===== config.mk =====
export PLATFORM = ihp-sg13g2
export DESIGN_NAME = seq_mult16_csa
export DESIGN_NICKNAME = d
export VERILOG_FILES = /design/src/rtl/seq_mult16_csa_pkg.sv /design/src/rtl/seq_mult16_csa_cskipa16.sv /design/src/rtl/seq_mult16_csa.sv
export SDC_FILE = /design/constraint.sdc
export NUM_CORES = 1
export LEC_CHECK = 0
export BUFFER_PORTS_ARGS = -buffer_cell sg13g2_buf_2
export CAP_MARGIN = 25
export CELL_PAD_IN_SITES_DETAIL_PLACEMENT = 1
export CELL_PAD_IN_SITES_GLOBAL_PLACEMENT = 1
export CORE_UTILIZATION = 36
export DETAILED_ROUTE_END_ITERATION = 16
export PLACE_DENSITY_LB_ADDON = 0.1
export SLEW_MARGIN = 0
export SYNTH_ARGS = -nofsm -noshare
export SYNTH_HDL_FRONTEND = slang
export SYNTH_SLANG_ARGS = --single-unit

===== constraint.sdc =====
create_clock -name clk -period 3.2 [get_ports clk]
set_input_delay 0.8 -clock clk [delete_from_list [all_inputs] [get_ports clk]]
set_output_delay 0.8 -clock clk [all_outputs]
set_load 0.01 [all_outputs]

===== src/rtl/seq_mult16_csa_pkg.sv =====
// Shared constants and state encodings for the sequential 16x16 carry-skip multiplier.
// Other files pick these up with import seq_mult16_csa_pkg::*.
package seq_mult16_csa_pkg;

  localparam int unsigned WIDTH    = 16;
  localparam int unsigned CNT_W    = 5;
  localparam int unsigned PROD_W   = 2 * WIDTH;
  localparam int unsigned SKIP_BLK = 4;

  localparam logic [1:0] ST_IDLE = 2'd0;
  localparam logic [1:0] ST_RUN  = 2'd1;
  localparam logic [1:0] ST_DONE = 2'd2;

  localparam logic [CNT_W-1:0] CNT_LAST = CNT_W'(WIDTH - 1);

  // Partial-product operand: the multiplicand when the current multiplier bit is set, else zero.
  function automatic logic [WIDTH-1:0] gate_mcand(input logic [WIDTH-1:0] mcand,
                                                  input logic             bit_set);
    return bit_set ? mcand : '0;
  endfunction

endpackage


===== src/rtl/seq_mult16_csa_cskipa16.sv =====
// 16-bit carry-skip adder built from four 4-bit ripple blocks.
// A block whose bits all propagate passes its incoming carry straight through.
module CSkipA16
  import seq_mult16_csa_pkg::*;
(
  output logic [WIDTH-1:0] S,
  output logic             cout,
  input  logic [WIDTH-1:0] x,
  input  logic [WIDTH-1:0] y
);

  localparam int unsigned NumBlk = WIDTH / SKIP_BLK;

  logic [WIDTH-1:0] gen;
  logic [WIDTH-1:0] prop;

  assign gen  = x & y;
  assign prop = x ^ y;

  // Carries are walked with procedural variables so the chain is not a combinational loop.
  always_comb begin
    logic blk_cin;
    logic rip_c;
    logic blk_p;
    S       = '0;
    blk_cin = 1'b0;
    for (int blk = 0; blk < NumBlk; blk++) begin
      rip_c = blk_cin;
      blk_p = 1'b1;
      for (int i = 0; i < SKIP_BLK; i++) begin
        S[blk*SKIP_BLK + i] = prop[blk*SKIP_BLK + i] ^ rip_c;
        rip_c = gen[blk*SKIP_BLK + i] | (prop[blk*SKIP_BLK + i] & rip_c);
        blk_p = blk_p & prop[blk*SKIP_BLK + i];
      end
      blk_cin = blk_p ? blk_cin : rip_c;
    end
    cout = blk_cin;
  end

endmodule


===== src/rtl/seq_mult16_csa.sv =====
// Sequential 16x16 unsigned shift-add multiplier, one partial-product add per cycle
// through a single CSkipA16; start/busy/done handshake, product held until the next result.
module seq_mult16_csa
  import seq_mult16_csa_pkg::*;
(
  input  logic              clk,
  input  logic              rst,
  input  logic              start,
  input  logic [WIDTH-1:0]  a,
  input  logic [WIDTH-1:0]  b,
  output logic              busy,
  output logic              done,
  output logic [PROD_W-1:0] product
);

  logic [1:0]        state_q, state_d;
  logic [CNT_W-1:0]  cnt_q, cnt_d;
  logic [WIDTH-1:0]  mcand_q, mcand_d;
  logic [WIDTH-1:0]  acc_hi_q, acc_hi_d;
  logic [WIDTH-1:0]  acc_lo_q, acc_lo_d;
  logic [PROD_W-1:0] product_q, product_d;
  logic              done_q, done_d;

  logic [WIDTH-1:0]  add_y;
  logic [WIDTH-1:0]  add_sum;
  logic              add_cout;

  assign add_y = gate_mcand(mcand_q, acc_lo_q[0]);

  CSkipA16 u_add (
    .S    (add_sum),
    .cout (add_cout),
    .x    (acc_hi_q),
    .y    (add_y)
  );

  always_comb begin
    state_d   = state_q;
    cnt_d     = cnt_q;
    mcand_d   = mcand_q;
    acc_hi_d  = acc_hi_q;
    acc_lo_d  = acc_lo_q;
    product_d = product_q;
    done_d    = 1'b0;
    unique case (state_q)
      ST_IDLE: begin
        if (start) begin
          mcand_d  = a;
          acc_lo_d = b;
          acc_hi_d = '0;
          cnt_d    = '0;
          state_d  = ST_RUN;
        end
      end
      ST_RUN: begin
        // 33-bit right shift: the adder carry lands in bit 31 before the next add.
        {acc_hi_d, acc_lo_d} = {add_cout, add_sum, acc_lo_q[WIDTH-1:1]};
        cnt_d = cnt_q + 1'b1;
        if (cnt_q == CNT_LAST) begin
          state_d = ST_DONE;
        end
      end
      ST_DONE: begin
        product_d = {acc_hi_q, acc_lo_q};
        done_d    = 1'b1;
        state_d   = ST_IDLE;
      end
      default: begin
        state_d = ST_IDLE;
      end
    endcase
  end

  always_ff @(posedge clk) begin
    if (rst) begin
      state_q   <= ST_IDLE;
      cnt_q     <= '0;
      mcand_q   <= '0;
      acc_hi_q  <= '0;
      acc_lo_q  <= '0;
      product_q <= '0;
      done_q    <= 1'b0;
    end else begin
      state_q   <= state_d;
      cnt_q     <= cnt_d;
      mcand_q   <= mcand_d;
      acc_hi_q  <= acc_hi_d;
      acc_lo_q  <= acc_lo_d;
      product_q <= product_d;
      done_q    <= done_d;
    end
  end

  assign busy    = (state_q == ST_RUN) || (state_q == ST_DONE);
  assign done    = done_q;
  assign product = product_q;

endmodule

Word-level counts from Yosys, hierarchy flattened --
Cells that the tools add are included.
Storage, ports and cells: register bits after elaboration 88, bits of input ports 35, output and inout port bits 34, logic and storage cells 93
Cells by class: add/sub/neg operators 1, equality and inequality tests 5, mux-type cells 15, bitwise operators 59, reduce and logical (&&, ||, !) cells 6
Operator list (count):
- $pmux 16 s2 | 2
- $mux 16 | 3
- $and 1x1->1 | 27
- $and 16x16->16 | 1
- $xor 16x16->16 | 1
- $or 1x1->1 | 15
- $xor 1x1->1 | 15
- $pmux 5 s2 | 1
- $reduce_and 2->1 | 3
- $add 5x1->5 const B | 1
- $eq 5x4->1 const B | 1
- $mux 1 | 5
- $mux 5 | 1
- $mux 2 | 2
- $ne 2x2->1 const B | 2
- $pmux 2 s2 | 1
- $eq 2x1->1 const B | 1
- $eq 2x2->1 const B | 1
- $logic_not 2->1 | 1
- $reduce_bool 2->1 | 1
- $logic_or 1x1->1 | 1

Depth between registers and ports, before layout --
Gate-level depths: netlist of run 1.
word-level depth 37, depth in mapped cells 12, gate-level depth less buffers 10

Modules after synthesis --
Synthesis of run 1 repeated with hierarchy kept, for this count alone.
Second synthesis, totals: cells, all modules 555, area total of the unflattened synthesis 8586.3 um^2
Modules (own cells, without submodules):
- seq_mult16_csa | times used 1, cells an instance 443, area an instance 7370.7 um^2, sequential area each 4311.0 um^2
- CSkipA16 | times used 1, cells an instance 112, area an instance 1215.5 um^2, sequential area each 0.0 um^2

Worst setup path after synthesis of run 1 --
Ideal clock, no wire load.
path kind reg2reg, from register acc_hi_q[3], to register acc_hi_q[10], library setup time 0.128 ns, data arrival time 1.511 ns, required time 3.072 ns, setup slack 1.561 ns, stages on the path, launching flop included 13, buffers on the path 2, period minus slack after synthesis 1.639 ns, path through dfrbpq_1 buf_16 xnor2_1 nor3_1 a221oi_1 or2_1 buf_8 nand3_1 and4_1 nor4_2 a22oi_1 xnor2_1 o21ai_1
On the way: word-level cells in the longest chain between the ends 21, elaborated cells between the ends (all ways) 23, those cells by class mux: 3; bitwise: 20
RTL lines:
- start: declaration | line seq_mult16_csa.sv:19 | logic [WIDTH-1:0] acc_hi_q, acc_hi_d;
- start signal: assignment | line seq_mult16_csa.sv:87 | acc_hi_q <= acc_hi_d;
- $xor 16x16->16 | line seq_mult16_csa_cskipa16.sv:18 | assign prop = x ^ y;
- $and 1x1->1 | line seq_mult16_csa_cskipa16.sv:32 | rip_c = gen[blk*SKIP_BLK + i] | (prop[blk*SKIP_BLK + i] & rip_c);
- $or 1x1->1 | line seq_mult16_csa_cskipa16.sv:32
- $mux 1 * | line seq_mult16_csa_cskipa16.sv:35 | blk_cin = blk_p ? blk_cin : rip_c;
- $and 1x1->1 | line seq_mult16_csa_cskipa16.sv:32
- $or 1x1->1 | line seq_mult16_csa_cskipa16.sv:32
- $and 1x1->1 | line seq_mult16_csa_cskipa16.sv:32
- $or 1x1->1 | line seq_mult16_csa_cskipa16.sv:32
- (+5 left out)
- $and 1x1->1 * | line seq_mult16_csa_cskipa16.sv:32
- $or 1x1->1 * | line seq_mult16_csa_cskipa16.sv:32
- $and 1x1->1 * | line seq_mult16_csa_cskipa16.sv:32
- $or 1x1->1 * | line seq_mult16_csa_cskipa16.sv:32
- $and 1x1->1 * | line seq_mult16_csa_cskipa16.sv:32
- $or 1x1->1 * | line seq_mult16_csa_cskipa16.sv:32
- $xor 1x1->1 * | line seq_mult16_csa_cskipa16.sv:31 | S[blk*SKIP_BLK + i] = prop[blk*SKIP_BLK + i] ^ rip_c;
- $pmux 16 s2 * | line seq_mult16_csa.sv:45 | unique case (state_q)
Mark *: on every way between the ends. The rest lies on a longest branch, timed or not. A chain may end at the register's enable or synchronous reset.

Final worst setup path of run 1 --
from register acc_hi_q[3], to register acc_hi_q[12]
On the way: word-level cells in the longest chain between the ends 26, elaborated cells between the ends (all ways) 28, those cells by class mux: 4; bitwise: 24
RTL lines (line):
- $xor 16x16->16 | seq_mult16_csa_cskipa16.sv:18
- $and 1x1->1 | seq_mult16_csa_cskipa16.sv:32
- $or 1x1->1 | seq_mult16_csa_cskipa16.sv:32
- $mux 1 * | seq_mult16_csa_cskipa16.sv:35
- $and 1x1->1 | seq_mult16_csa_cskipa16.sv:32
- $or 1x1->1 | seq_mult16_csa_cskipa16.sv:32
- $and 1x1->1 | seq_mult16_csa_cskipa16.sv:32
- $or 1x1->1 | seq_mult16_csa_cskipa16.sv:32
- (+10 left out)
- $or 1x1->1 | seq_mult16_csa_cskipa16.sv:32
- $and 1x1->1 | seq_mult16_csa_cskipa16.sv:32
- $or 1x1->1 | seq_mult16_csa_cskipa16.sv:32
- $mux 1 * | seq_mult16_csa_cskipa16.sv:35
- $and 1x1->1 * | seq_mult16_csa_cskipa16.sv:32
- $or 1x1->1 * | seq_mult16_csa_cskipa16.sv:32
- $xor 1x1->1 * | seq_mult16_csa_cskipa16.sv:31
- $pmux 16 s2 * | seq_mult16_csa.sv:45
Marks and branches as above.

==> out/qor.yml, run 1 <==
cts_setup_buffers: 0
critPathArrivalTime_ns: 2.22
p_leak_uw: 0.814
synth_area_leaders: "dfrbpq_1 48%, nand2_1 11%, a21oi_1 8.2%, nor2_1 4.6%, buf_1 3.9%"
endpoint_kind: "flop"
netlist_top_cells_count: "133 x nand2_1, 88 x dfrbpq_1, 81 x a21oi_1, 56 x nor2_1, 48 x buf_1"
h-tree-depth: 4
slew_headroom: 0.824
hold_viol: 0
drtIter0Drc: 196
rows: 41
crit_required_ns: 3.37
post_drt_wl_per_cell_um: 23.6
rsz0062_at_grt: "false"
dp_hpwl_um: 14500
metal4WireLength_um: 334
cts_made_buffers: 17
die-area_um2: 37000
fin_skew_ns: 0.0131
avgViaCountPerCell: 5.52
placed_area_um2: 10000
die_x_um: 192
design_area_um2: 10800
crit_path_max_fanout: 8
vias: 4311
hp-start: "product[19]$_SDFFE_PP0P_"
synthSimpleGateAreaFrac: 0.217
synth-xor-area-share: 0.0472
hp-class: "flop to flop"
synth.distinct_cells: 34
routed_wl_um: 18500
grt_antenna_before_repair: 0
fin_tns_setup_ns: 0
ys_seq_area_frac: 0.483
die_y_um: 192
portBuffers: 68
grt_max_degree: 17
post-synth-top-count-cell: "nand2_1"
violations: "max-fanout violations"
cap_violations: 0
synth-seq-cells: 88
areaGrowthSynthToFinish_pct: 21.6
crit_start: "acc_hi_q[3]$_SDFFE_PP0P_"
ant_nets: 0
drc_errors: 0
rr_startpoint: "acc_hi_q[3]$_SDFFE_PP0P_"
drive_gt1_frac: 0.118
grt_first_pass_wirelength_um: 29800
worst-setup-path-type: "flop to flop"
root_buffer: "buf_8"
setup_viol: 0
cts_buffer_depth: 2
yosys_warnings: 1
clk_latency_ns: 0.31
grt_use_total: 0.0702
min_period_ns: 2.05
cts_resized: 0
clk_pin_slew_ns: 0.03
synth_comb_area_leader: "simple AND/OR/NAND/NOR gates"
status: "finished, violations left"
critPathLaunchType: "flop"
drv_fanout: 1
cts_tree: "built"
slew_viol_final: 0
grt_pass1_vias: 4652
synthCells: 607
synth_area_per_cell_um2: 14.7
yosys.area.top_type_share: 0.483
start_util: 0.367
synth_area_um2: 8920
gr-total-overflow: 0
n_tap_cell: 0
ir_drop_mv: 4.20
yosys-mux-area-fraction: 0.00407
route.metal3.wl_um: 7710
synth_compound_area_frac: 0.177
fin_crit_sh: 0.640
final_nets: 810
io_pins: 69
first_pass_iters: 4
max_clock_freq_ghz: 0.488
cts.sinks: 88
cts_hold_buffers: 0
tightest_slew_ns: 0.441
wl_metal2_um: 10400
gp_congestion: 0.472
diodes: 0
synth_top_flop_cell: "dfrbpq_1"
coreArea_um2: 24300
synth_area_leader_cell: "dfrbpq_1"
powerDensity_nw_per_um2: 260
[report_power, final]
part | switching [uW] | internal (uW)
clock network | 351 | 756
registers | 22.9 | 1530
logic | 101 | 51.3
[worst max-delay path: stages (launching register included)]
cell and delay [ns]:
dfrbpq_1 0.28, xnor2_1 0.17, nor3_1 0.08, a221oi_1 0.29, or2_1 0.23, nand3_1 0.21, o21ai_1 0.17, nand3_1 0.17
a21oi_2 0.11, a21oi_1 0.09, nand3b_1 0.11
[registers in the layout (all words and copies together) (netlist names)]
| name | flops |
|---|---|
| mcand_q | 16 |
| acc_lo_q | 16 |
| done | 1 |
| product | 32 |
| cnt_q | 5 |
| acc_hi_q | 16 |
| state_q | 2 |
[metrics by stage]
stage	cells	hold WS, ns	worst slack (ns)	total power [uW]	util
2_1_floorplan	694	0.270	1.56	1670	-
3_3_place_gp	756	0.284	1.29	1720	0.413
3_5_place_dp	756	0.290	1.19	1720	0.413
4_1_cts	781	0.299	1.13	2850	0.446
5_1_grt	781	0.300	0.941	2910	0.446
6_report	781	0.295	1.15	2820	0.446
[cell families (layout without fill, tap and decap cells)]
kind of cell | Yosys count | count (layout)
simple gates | 245 | 245
compound gates | 160 | 160
flops | 88 | 88
buf+inv | 82 | 169
xor+xnor | 29 | 29
mux | 2 | 2
other cells | 1 | 88
[final cells by class]
type | count | area (um^2)
fill | 1772 | 13500
sequential | 88 | 4310
clock buffer | 17 | 749
clock inverter | 8 | 43.5
inverter | 29 | 163
tie | 88 | 639
timing repair buffer | 115 | 958
multi-input combinational | 436 | 3980
[final timing paths]
| check | slack, ns | endpoint | cells after the start |
|---|---|---|---|
| worst max-delay path | 1.15 | acc_hi_q[12]$_SDFFE_PP0P_ | 10 |
| worst min-delay path | 0.29 | product[19]$_SDFFE_PP0P_ | 2 |
| worst max register to register | 1.15 | acc_hi_q[12]$_SDFFE_PP0P_ | 10 |
| worst min register to register | 0.29 | product[19]$_SDFFE_PP0P_ | 2 |
[cell usage in the layout (no fill, tap or decap), drive strengths merged]
master / instances
a21o: 6
a21oi: 83
a221oi: 8
a22oi: 30
and2: 7
and3: 6
and4: 1
buf: 132
dfrbpq: 88
inv: 37
mux2: 2
nand2: 133
nand2b: 4
nand3: 10
nand3b: 1
nand4: 2
nor2: 57
nor2b: 7
nor3: 7
nor4: 2
o21ai: 33
or2: 6
or3: 2
tiehi: 88
xnor2: 18
xor2: 11
[layer usage]
| metal | track usage | part of all wire | up-vias |
|---|---|---|---|
| Metal1 | - | - | 2339 |
| Metal3 | 0.105 | 0.42 | 55 |
| Metal5 | 0 | 0 | - |
| Metal2 | 0.183 | 0.56 | 1917 |
| Metal4 | 0.00108 | 0.018 | 0 |
(Power assumes the default switching activity.)
==> inputs of run 2 (changes only) <==
==> constraint.sdc (replaced) <==
create_clock -name clk -period 1.93 [get_ports clk]
set_input_delay 0.4825 -clock clk [delete_from_list [all_inputs] [get_ports clk]]
set_output_delay 0.4825 -clock clk [all_outputs]
set_load 0.01 [all_outputs]
==> run 2 against run 1 <==
The flow still finishes with violations (max-fanout violations); clock skew fell by 0.0082 ns; first-iteration DRC count down 28%; fmax is 17% higher; design area up 0.82%; via count rose by 0.49%; power up 66%; largest power group unchanged; highest routed layer unchanged.
==> out/qor.yml, run 2 (same netlist as run 1, synthesis figures left out) <==
status: "finished, violations left"
violations: "max-fanout violations"
design_area_um2: 10900
slew_viol_final: 0
cts_hold_buffers: 0
portBuffers: 68
io_pins: 69
fin_util: 0.449
hold_viol: 0
clk_pin_slew_ns: 0.03
clk_latency_ns: 0.30
cap_violations: 0
grt_max_degree: 17
crit_path_max_fanout: 6
metal4WireLength_um: 230
setup_viol: 0
coreArea_um2: 24300
die-area_um2: 37000
wl_metal2_um: 10700
drive_gt1_frac: 0.122
mostFrequentLayoutCell: "nand2_1"
critPathLaunchType: "flop"
drc_errors: 0
p_leak_uw: 0.811
ant_nets: 0
hp-start: "product[21]$_SDFFE_PP0P_"
final_cell_mix: "133 x nand2_1, 88 x tiehi, 87 x dfrbpq_1"
min_to: "product[21]$_SDFFE_PP0P_"
holdPathStages: 2
h-tree-depth: 4
fin_skew_ns: 0.00491
cpMostUsedCell: "xnor2_1"
powerDensity_nw_per_um2: 428
max_stage_delay_ns: 0.25
first_pass_iters: 4
root_buffer: "buf_8"
critPathArrivalTime_ns: 1.92
largest_reg_flops: 32
cts_buffer_depth: 2
vias: 4332
dp.cells: 765
gp_congestion: 0.479
rsz0062_at_grt: "false"
max_clock_freq_ghz: 0.572
fin_tns_setup_ns: 0
maxUsedRoutingLayer: "Metal4"
dp_hpwl_um: 14700
fin_crit_sh: 0.907
worstReg2RegEnd: "acc_hi_q[10]$_SDFFE_PP0P_"
tightest_slew_ns: 0.332
drtIter0Drc: 142
ff2ff_path_depth: 10
diodes: 0
drv_fanout: 1
min_period_ns: 1.75
worstPathCellList: "xnor2_1, nor3_1, a221oi_1, or2_1, nand3_1, and4_1, nor4_2, a22oi_1, xnor2_1, o21ai_1"
grt_antenna_before_repair: 0
die_y_um: 192
route.metal3.wl_um: 7890
final_nets: 821
cts_made_buffers: 17
rr_startpoint: "mcand_q[3]$_SDFFE_PP0P_"
setup_ws_ns: 0.180
start_util: 0.367
n_tap_cell: 0
cp.buffers_inverters: 0
routed_wl_um: 18800
placed_area_um2: 10100
post_drt_wl_per_cell_um: 23.7
worst-setup-path-type: "flop to flop"
crit_required_ns: 2.10
rows: 41
grt_pass1_vias: 4660
slew_headroom: 0.867
ir_drop_mv: 4.23
critPathTopFamily: "simple AND/OR/NAND/NOR gates"
grt_use_total: 0.0712
avgViaCountPerCell: 5.47
endpoint_kind: "flop"
final_cells: 792
die_x_um: 192
fill_cells: 1760
dp_slack_ns: 0.110
worst_path_max_delay_cell: "dfrbpq_1"
regToRegSetupSlack_ns: 0.18
areaGrowthSynthToFinish_pct: 22.6
grt_first_pass_wirelength_um: 30300
hp-class: "flop to flop"
cts.sinks: 88
gr-total-overflow: 0
cts_tree: "built"
[run 2: changes by cell type in the layout (fill, tap and decap cells not counted), sizes merged]
cell	previous run	this run
buf	132	143
[run 2: cell type report]
class                   instances  area, um^2  share of cell area
clock buffers                  17         749              0.0686
clock inverters                 8        43.5             0.00398
inverters                      29         163              0.0149
multi-input cells             436        3980               0.364
flip-flops and latches         88        4310               0.395
tie cells                      88         639              0.0584
repair buffers                126        1050              0.0956
[run 2: what timing repair did]
| item | in CTS | in global routing |
|---|---|---|
| endpoints found under the setup margin | 0 | 3 |
| setup buffers | 0 | 2 |
| resized for setup | 0 | 1 |
| hold endpoints to repair | 0 | 0 |
[run 2: metal layers]
layer / vias up / GRT usage
Metal1: 2373 / -
Metal2: 1921 / 0.183
Metal3: 38 / 0.109
Metal4: 0 / 0
Metal5: - / 0
[run 2: metrics by stage]
step	total power [uW]	hold WS, ns
after floorplan	2760	0.270
after global placement	2850	0.284
after detailed placement	2860	0.291
after CTS	4730	0.300
after global routing	4850	0.317
final	4680	0.296
[run 2: worst max-delay path by stage]
stage                           endpoint  slack (ns)                      from  cells after the start
5_1_grt        acc_hi_q[12]$_SDFFE_PP0P_        0.01  acc_hi_q[0]$_SDFFE_PP0P_                     10
3_5_place_dp   acc_hi_q[10]$_SDFFE_PP0P_        0.11  acc_hi_q[3]$_SDFFE_PP0P_                     10
3_3_place_gp   acc_hi_q[12]$_SDFFE_PP0P_        0.17  acc_hi_q[3]$_SDFFE_PP0P_                     10
2_1_floorplan  acc_hi_q[10]$_SDFFE_PP0P_        0.29  acc_hi_q[3]$_SDFFE_PP0P_                     12
4_1_cts        acc_hi_q[12]$_SDFFE_PP0P_        0.08  acc_hi_q[3]$_SDFFE_PP0P_                     10
6_report       acc_hi_q[10]$_SDFFE_PP0P_        0.18   mcand_q[3]$_SDFFE_PP0P_                     10
[run 2: power by group]
group,switching [uW],internal [uW]
clock network,591,1250
registers,37.5,2540
logic,169,88.9
total,798,3880
[run 2: tightest hold or removal path, cell delays in order (launching register included)]
cell,delay (ns)
dfrbpq_1,0.17
nand2_1,0.03
a21oi_1,0.05
==> inputs of run 3 (changes only) <==
--- a/config.mk
+++ b/config.mk
@@ -10,6 +10,8 @@
 export CELL_PAD_IN_SITES_DETAIL_PLACEMENT = 1
 export CELL_PAD_IN_SITES_GLOBAL_PLACEMENT = 1
 export CORE_UTILIZATION = 36
+export CTS_BUF_LIST = sg13g2_buf_8
+export CTS_CLUSTER_DIAMETER = 100
 export DETAILED_ROUTE_END_ITERATION = 16
 export PLACE_DENSITY_LB_ADDON = 0.1
 export SLEW_MARGIN = 0
==> run 3 against run 2 <==
The run still ends with max-fanout violations unresolved; setup slack worse by 0.013 ns; non-clock buffer count shrank 2; final cell count fell by 0.25%; sequential share of layout area grew 1.4 points; largest cell class unchanged; critical path type unchanged.
==> out/qor.yml, run 3 (same netlist as run 1, synthesis figures left out) <==
n_tap_cell: 0
root_buffer: "buf_8"
crit_required_ns: 2.03
largest_reg_flops: 32
dp.cells: 765
holdPathStages: 2
max_stage_delay_ns: 0.25
routed_wl_um: 18600
drive_gt1_frac: 0.123
violations: "max-fanout violations"
final_nets: 819
slew_viol_final: 0
ant_nets: 0
crit_path_max_fanout: 6
cts_buffer_depth: 2
grt_pass1_vias: 4651
gp_congestion: 0.479
regArea_um2: 4310
critPathLaunchType: "flop"
grt_antenna_before_repair: 0
drv_fanout: 1
hold_viol: 0
min_period_ns: 1.76
die_x_um: 192
p_leak_uw: 0.822
mostFrequentLayoutCell: "nand2_1"
slew_headroom: 0.868
final_cells: 790
crit_start: "mcand_q[3]$_SDFFE_PP0P_"
rows: 41
setup_viol: 0
cp.buffers_inverters: 0
cts_hold_buffers: 0
worst_path_max_delay_cell: "dfrbpq_1"
regToRegSetupSlack_ns: 0.17
h-tree-depth: 4
metal4_usage: 0
fin_skew_ns: 0.00537
critPathTopFamily: "simple AND/OR/NAND/NOR gates"
fin_crit_sh: 0.914
cts.sinks: 88
grt_use_metal3: 0.109
status: "finished, violations left"
crit_end: "acc_hi_q[10]$_SDFFE_PP0P_"
grt_max_degree: 17
clk_latency_ns: 0.24
drc_errors: 0
top_usage_layer: "Metal2"
ir_drop_mv: 5.45
ff2ff_path_depth: 10
rr_startpoint: "mcand_q[3]$_SDFFE_PP0P_"
whs_ns: 0.297
portBuffers: 68
start_util: 0.367
powerDensity_nw_per_um2: 376
coreArea_um2: 24300
areaGrowthSynthToFinish_pct: 18.5
gr-total-overflow: 0
die-area_um2: 37000
vias: 4305
cts_made_buffers: 17
worst-setup-path-type: "flop to flop"
post_drt_wl_per_cell_um: 23.5
cap_violations: 0
dp_hpwl_um: 14700
final_cell_mix: "133 x nand2_1, 88 x tiehi, 87 x dfrbpq_1"
worstPathCellList: "xnor2_1, nor3_1, a221oi_1, or2_1, nand3_1, and4_1, nor4_2, a22oi_1, xnor2_1, o21ai_1"
critPathArrivalTime_ns: 1.87
fill_cells: 1796
drtIter0Drc: 150
cpMostUsedCell: "xnor2_1"
die_y_um: 192
fin_tns_setup_ns: 0
diodes: 0
grt_use_total: 0.0704
max_clock_freq_ghz: 0.567
worstReg2RegEnd: "acc_hi_q[10]$_SDFFE_PP0P_"
tightest_slew_ns: 0.332
clk_pin_slew_ns: 0.03
grt_first_pass_wirelength_um: 30200
avgViaCountPerCell: 5.45
first_pass_iters: 4
multi_input_comb_area_um2: 3980
cts_tree: "built"
cp.depth: 10
io_pins: 69
grt_util_metal2: 0.180
endpoint_kind: "flop"
hp-class: "flop to flop"
rsz0062_at_grt: "false"
==> run 3: timing repair <==
action	in CTS	in global routing
endpoints found under the hold margin	0	0
gates resized for setup	0	1
setup buffers	0	0
setup endpoints to repair	0	3
==> run 3: per-layer routing <==
metal / part of all wire / wire length (um) / vias up
Metal1: - / - / 2362
Metal2: 0.57 / 10600 / 1901
Metal3: 0.42 / 7840 / 42
Metal4: 0.0068 / 126 / 0
Metal5: 0 / 0 / -
==> run 3: report_power, final <==
group / total [uW] / switching (uW) / internal (uW)
clock: 1140 / 484 / 654
combinational: 257 / 168 / 88.8
sequential: 2580 / 37.2 / 2540
total: 3970 / 690 / 3280
==> run 3: worst reg2reg max path: stages (launching register included) <==
cell and delay, ns:
dfrbpq_1 0.25, xnor2_1 0.13, nor3_1 0.07, a221oi_1 0.19, or2_1 0.18, nand3_1 0.19, and4_1 0.17, nor4_2 0.15
a22oi_1 0.11, xnor2_1 0.12, o21ai_1 0.08
==> run 3: through the flow <==
| step | power (uW) | util | cell area (um^2) | setup WS, ns |
|---|---|---|---|---|
| floorplan | 2760 | - | 9550 | 0.291 |
| global placement | 2850 | 0.416 | 10100 | 0.175 |
| detailed placement | 2860 | 0.416 | 10100 | 0.110 |
| CTS | 4020 | 0.434 | 10600 | 0.0883 |
| global route | 4130 | 0.434 | 10600 | 0.00213 |
| finish | 3970 | 0.434 | 10600 | 0.167 |
==> run 3: how the worst min path moves through the flow <==
stage	start	end	slack (ns)
floorplan	cnt_q[4]$_SDFFE_PP0P_	cnt_q[4]$_SDFFE_PP0P_	0.27
global placement	product[11]$_SDFFE_PP0P_	product[11]$_SDFFE_PP0P_	0.28
detailed placement	product[22]$_SDFFE_PP0P_	product[22]$_SDFFE_PP0P_	0.29
CTS	product[22]$_SDFFE_PP0P_	product[22]$_SDFFE_PP0P_	0.30
finish	product[15]$_SDFFE_PP0P_	product[15]$_SDFFE_PP0P_	0.30
global route	product[15]$_SDFFE_PP0P_	product[15]$_SDFFE_PP0P_	0.32
==> run 3: area by class of cell <==
type,count,area share
Inverter,29,0.0155
Multi-Input combinational cell,436,0.376
Clock buffer,17,0.0379
Timing Repair Buffer,124,0.0975
Tie cell,88,0.0604
Clock inverter,8,0.00412
Sequential cell,88,0.408
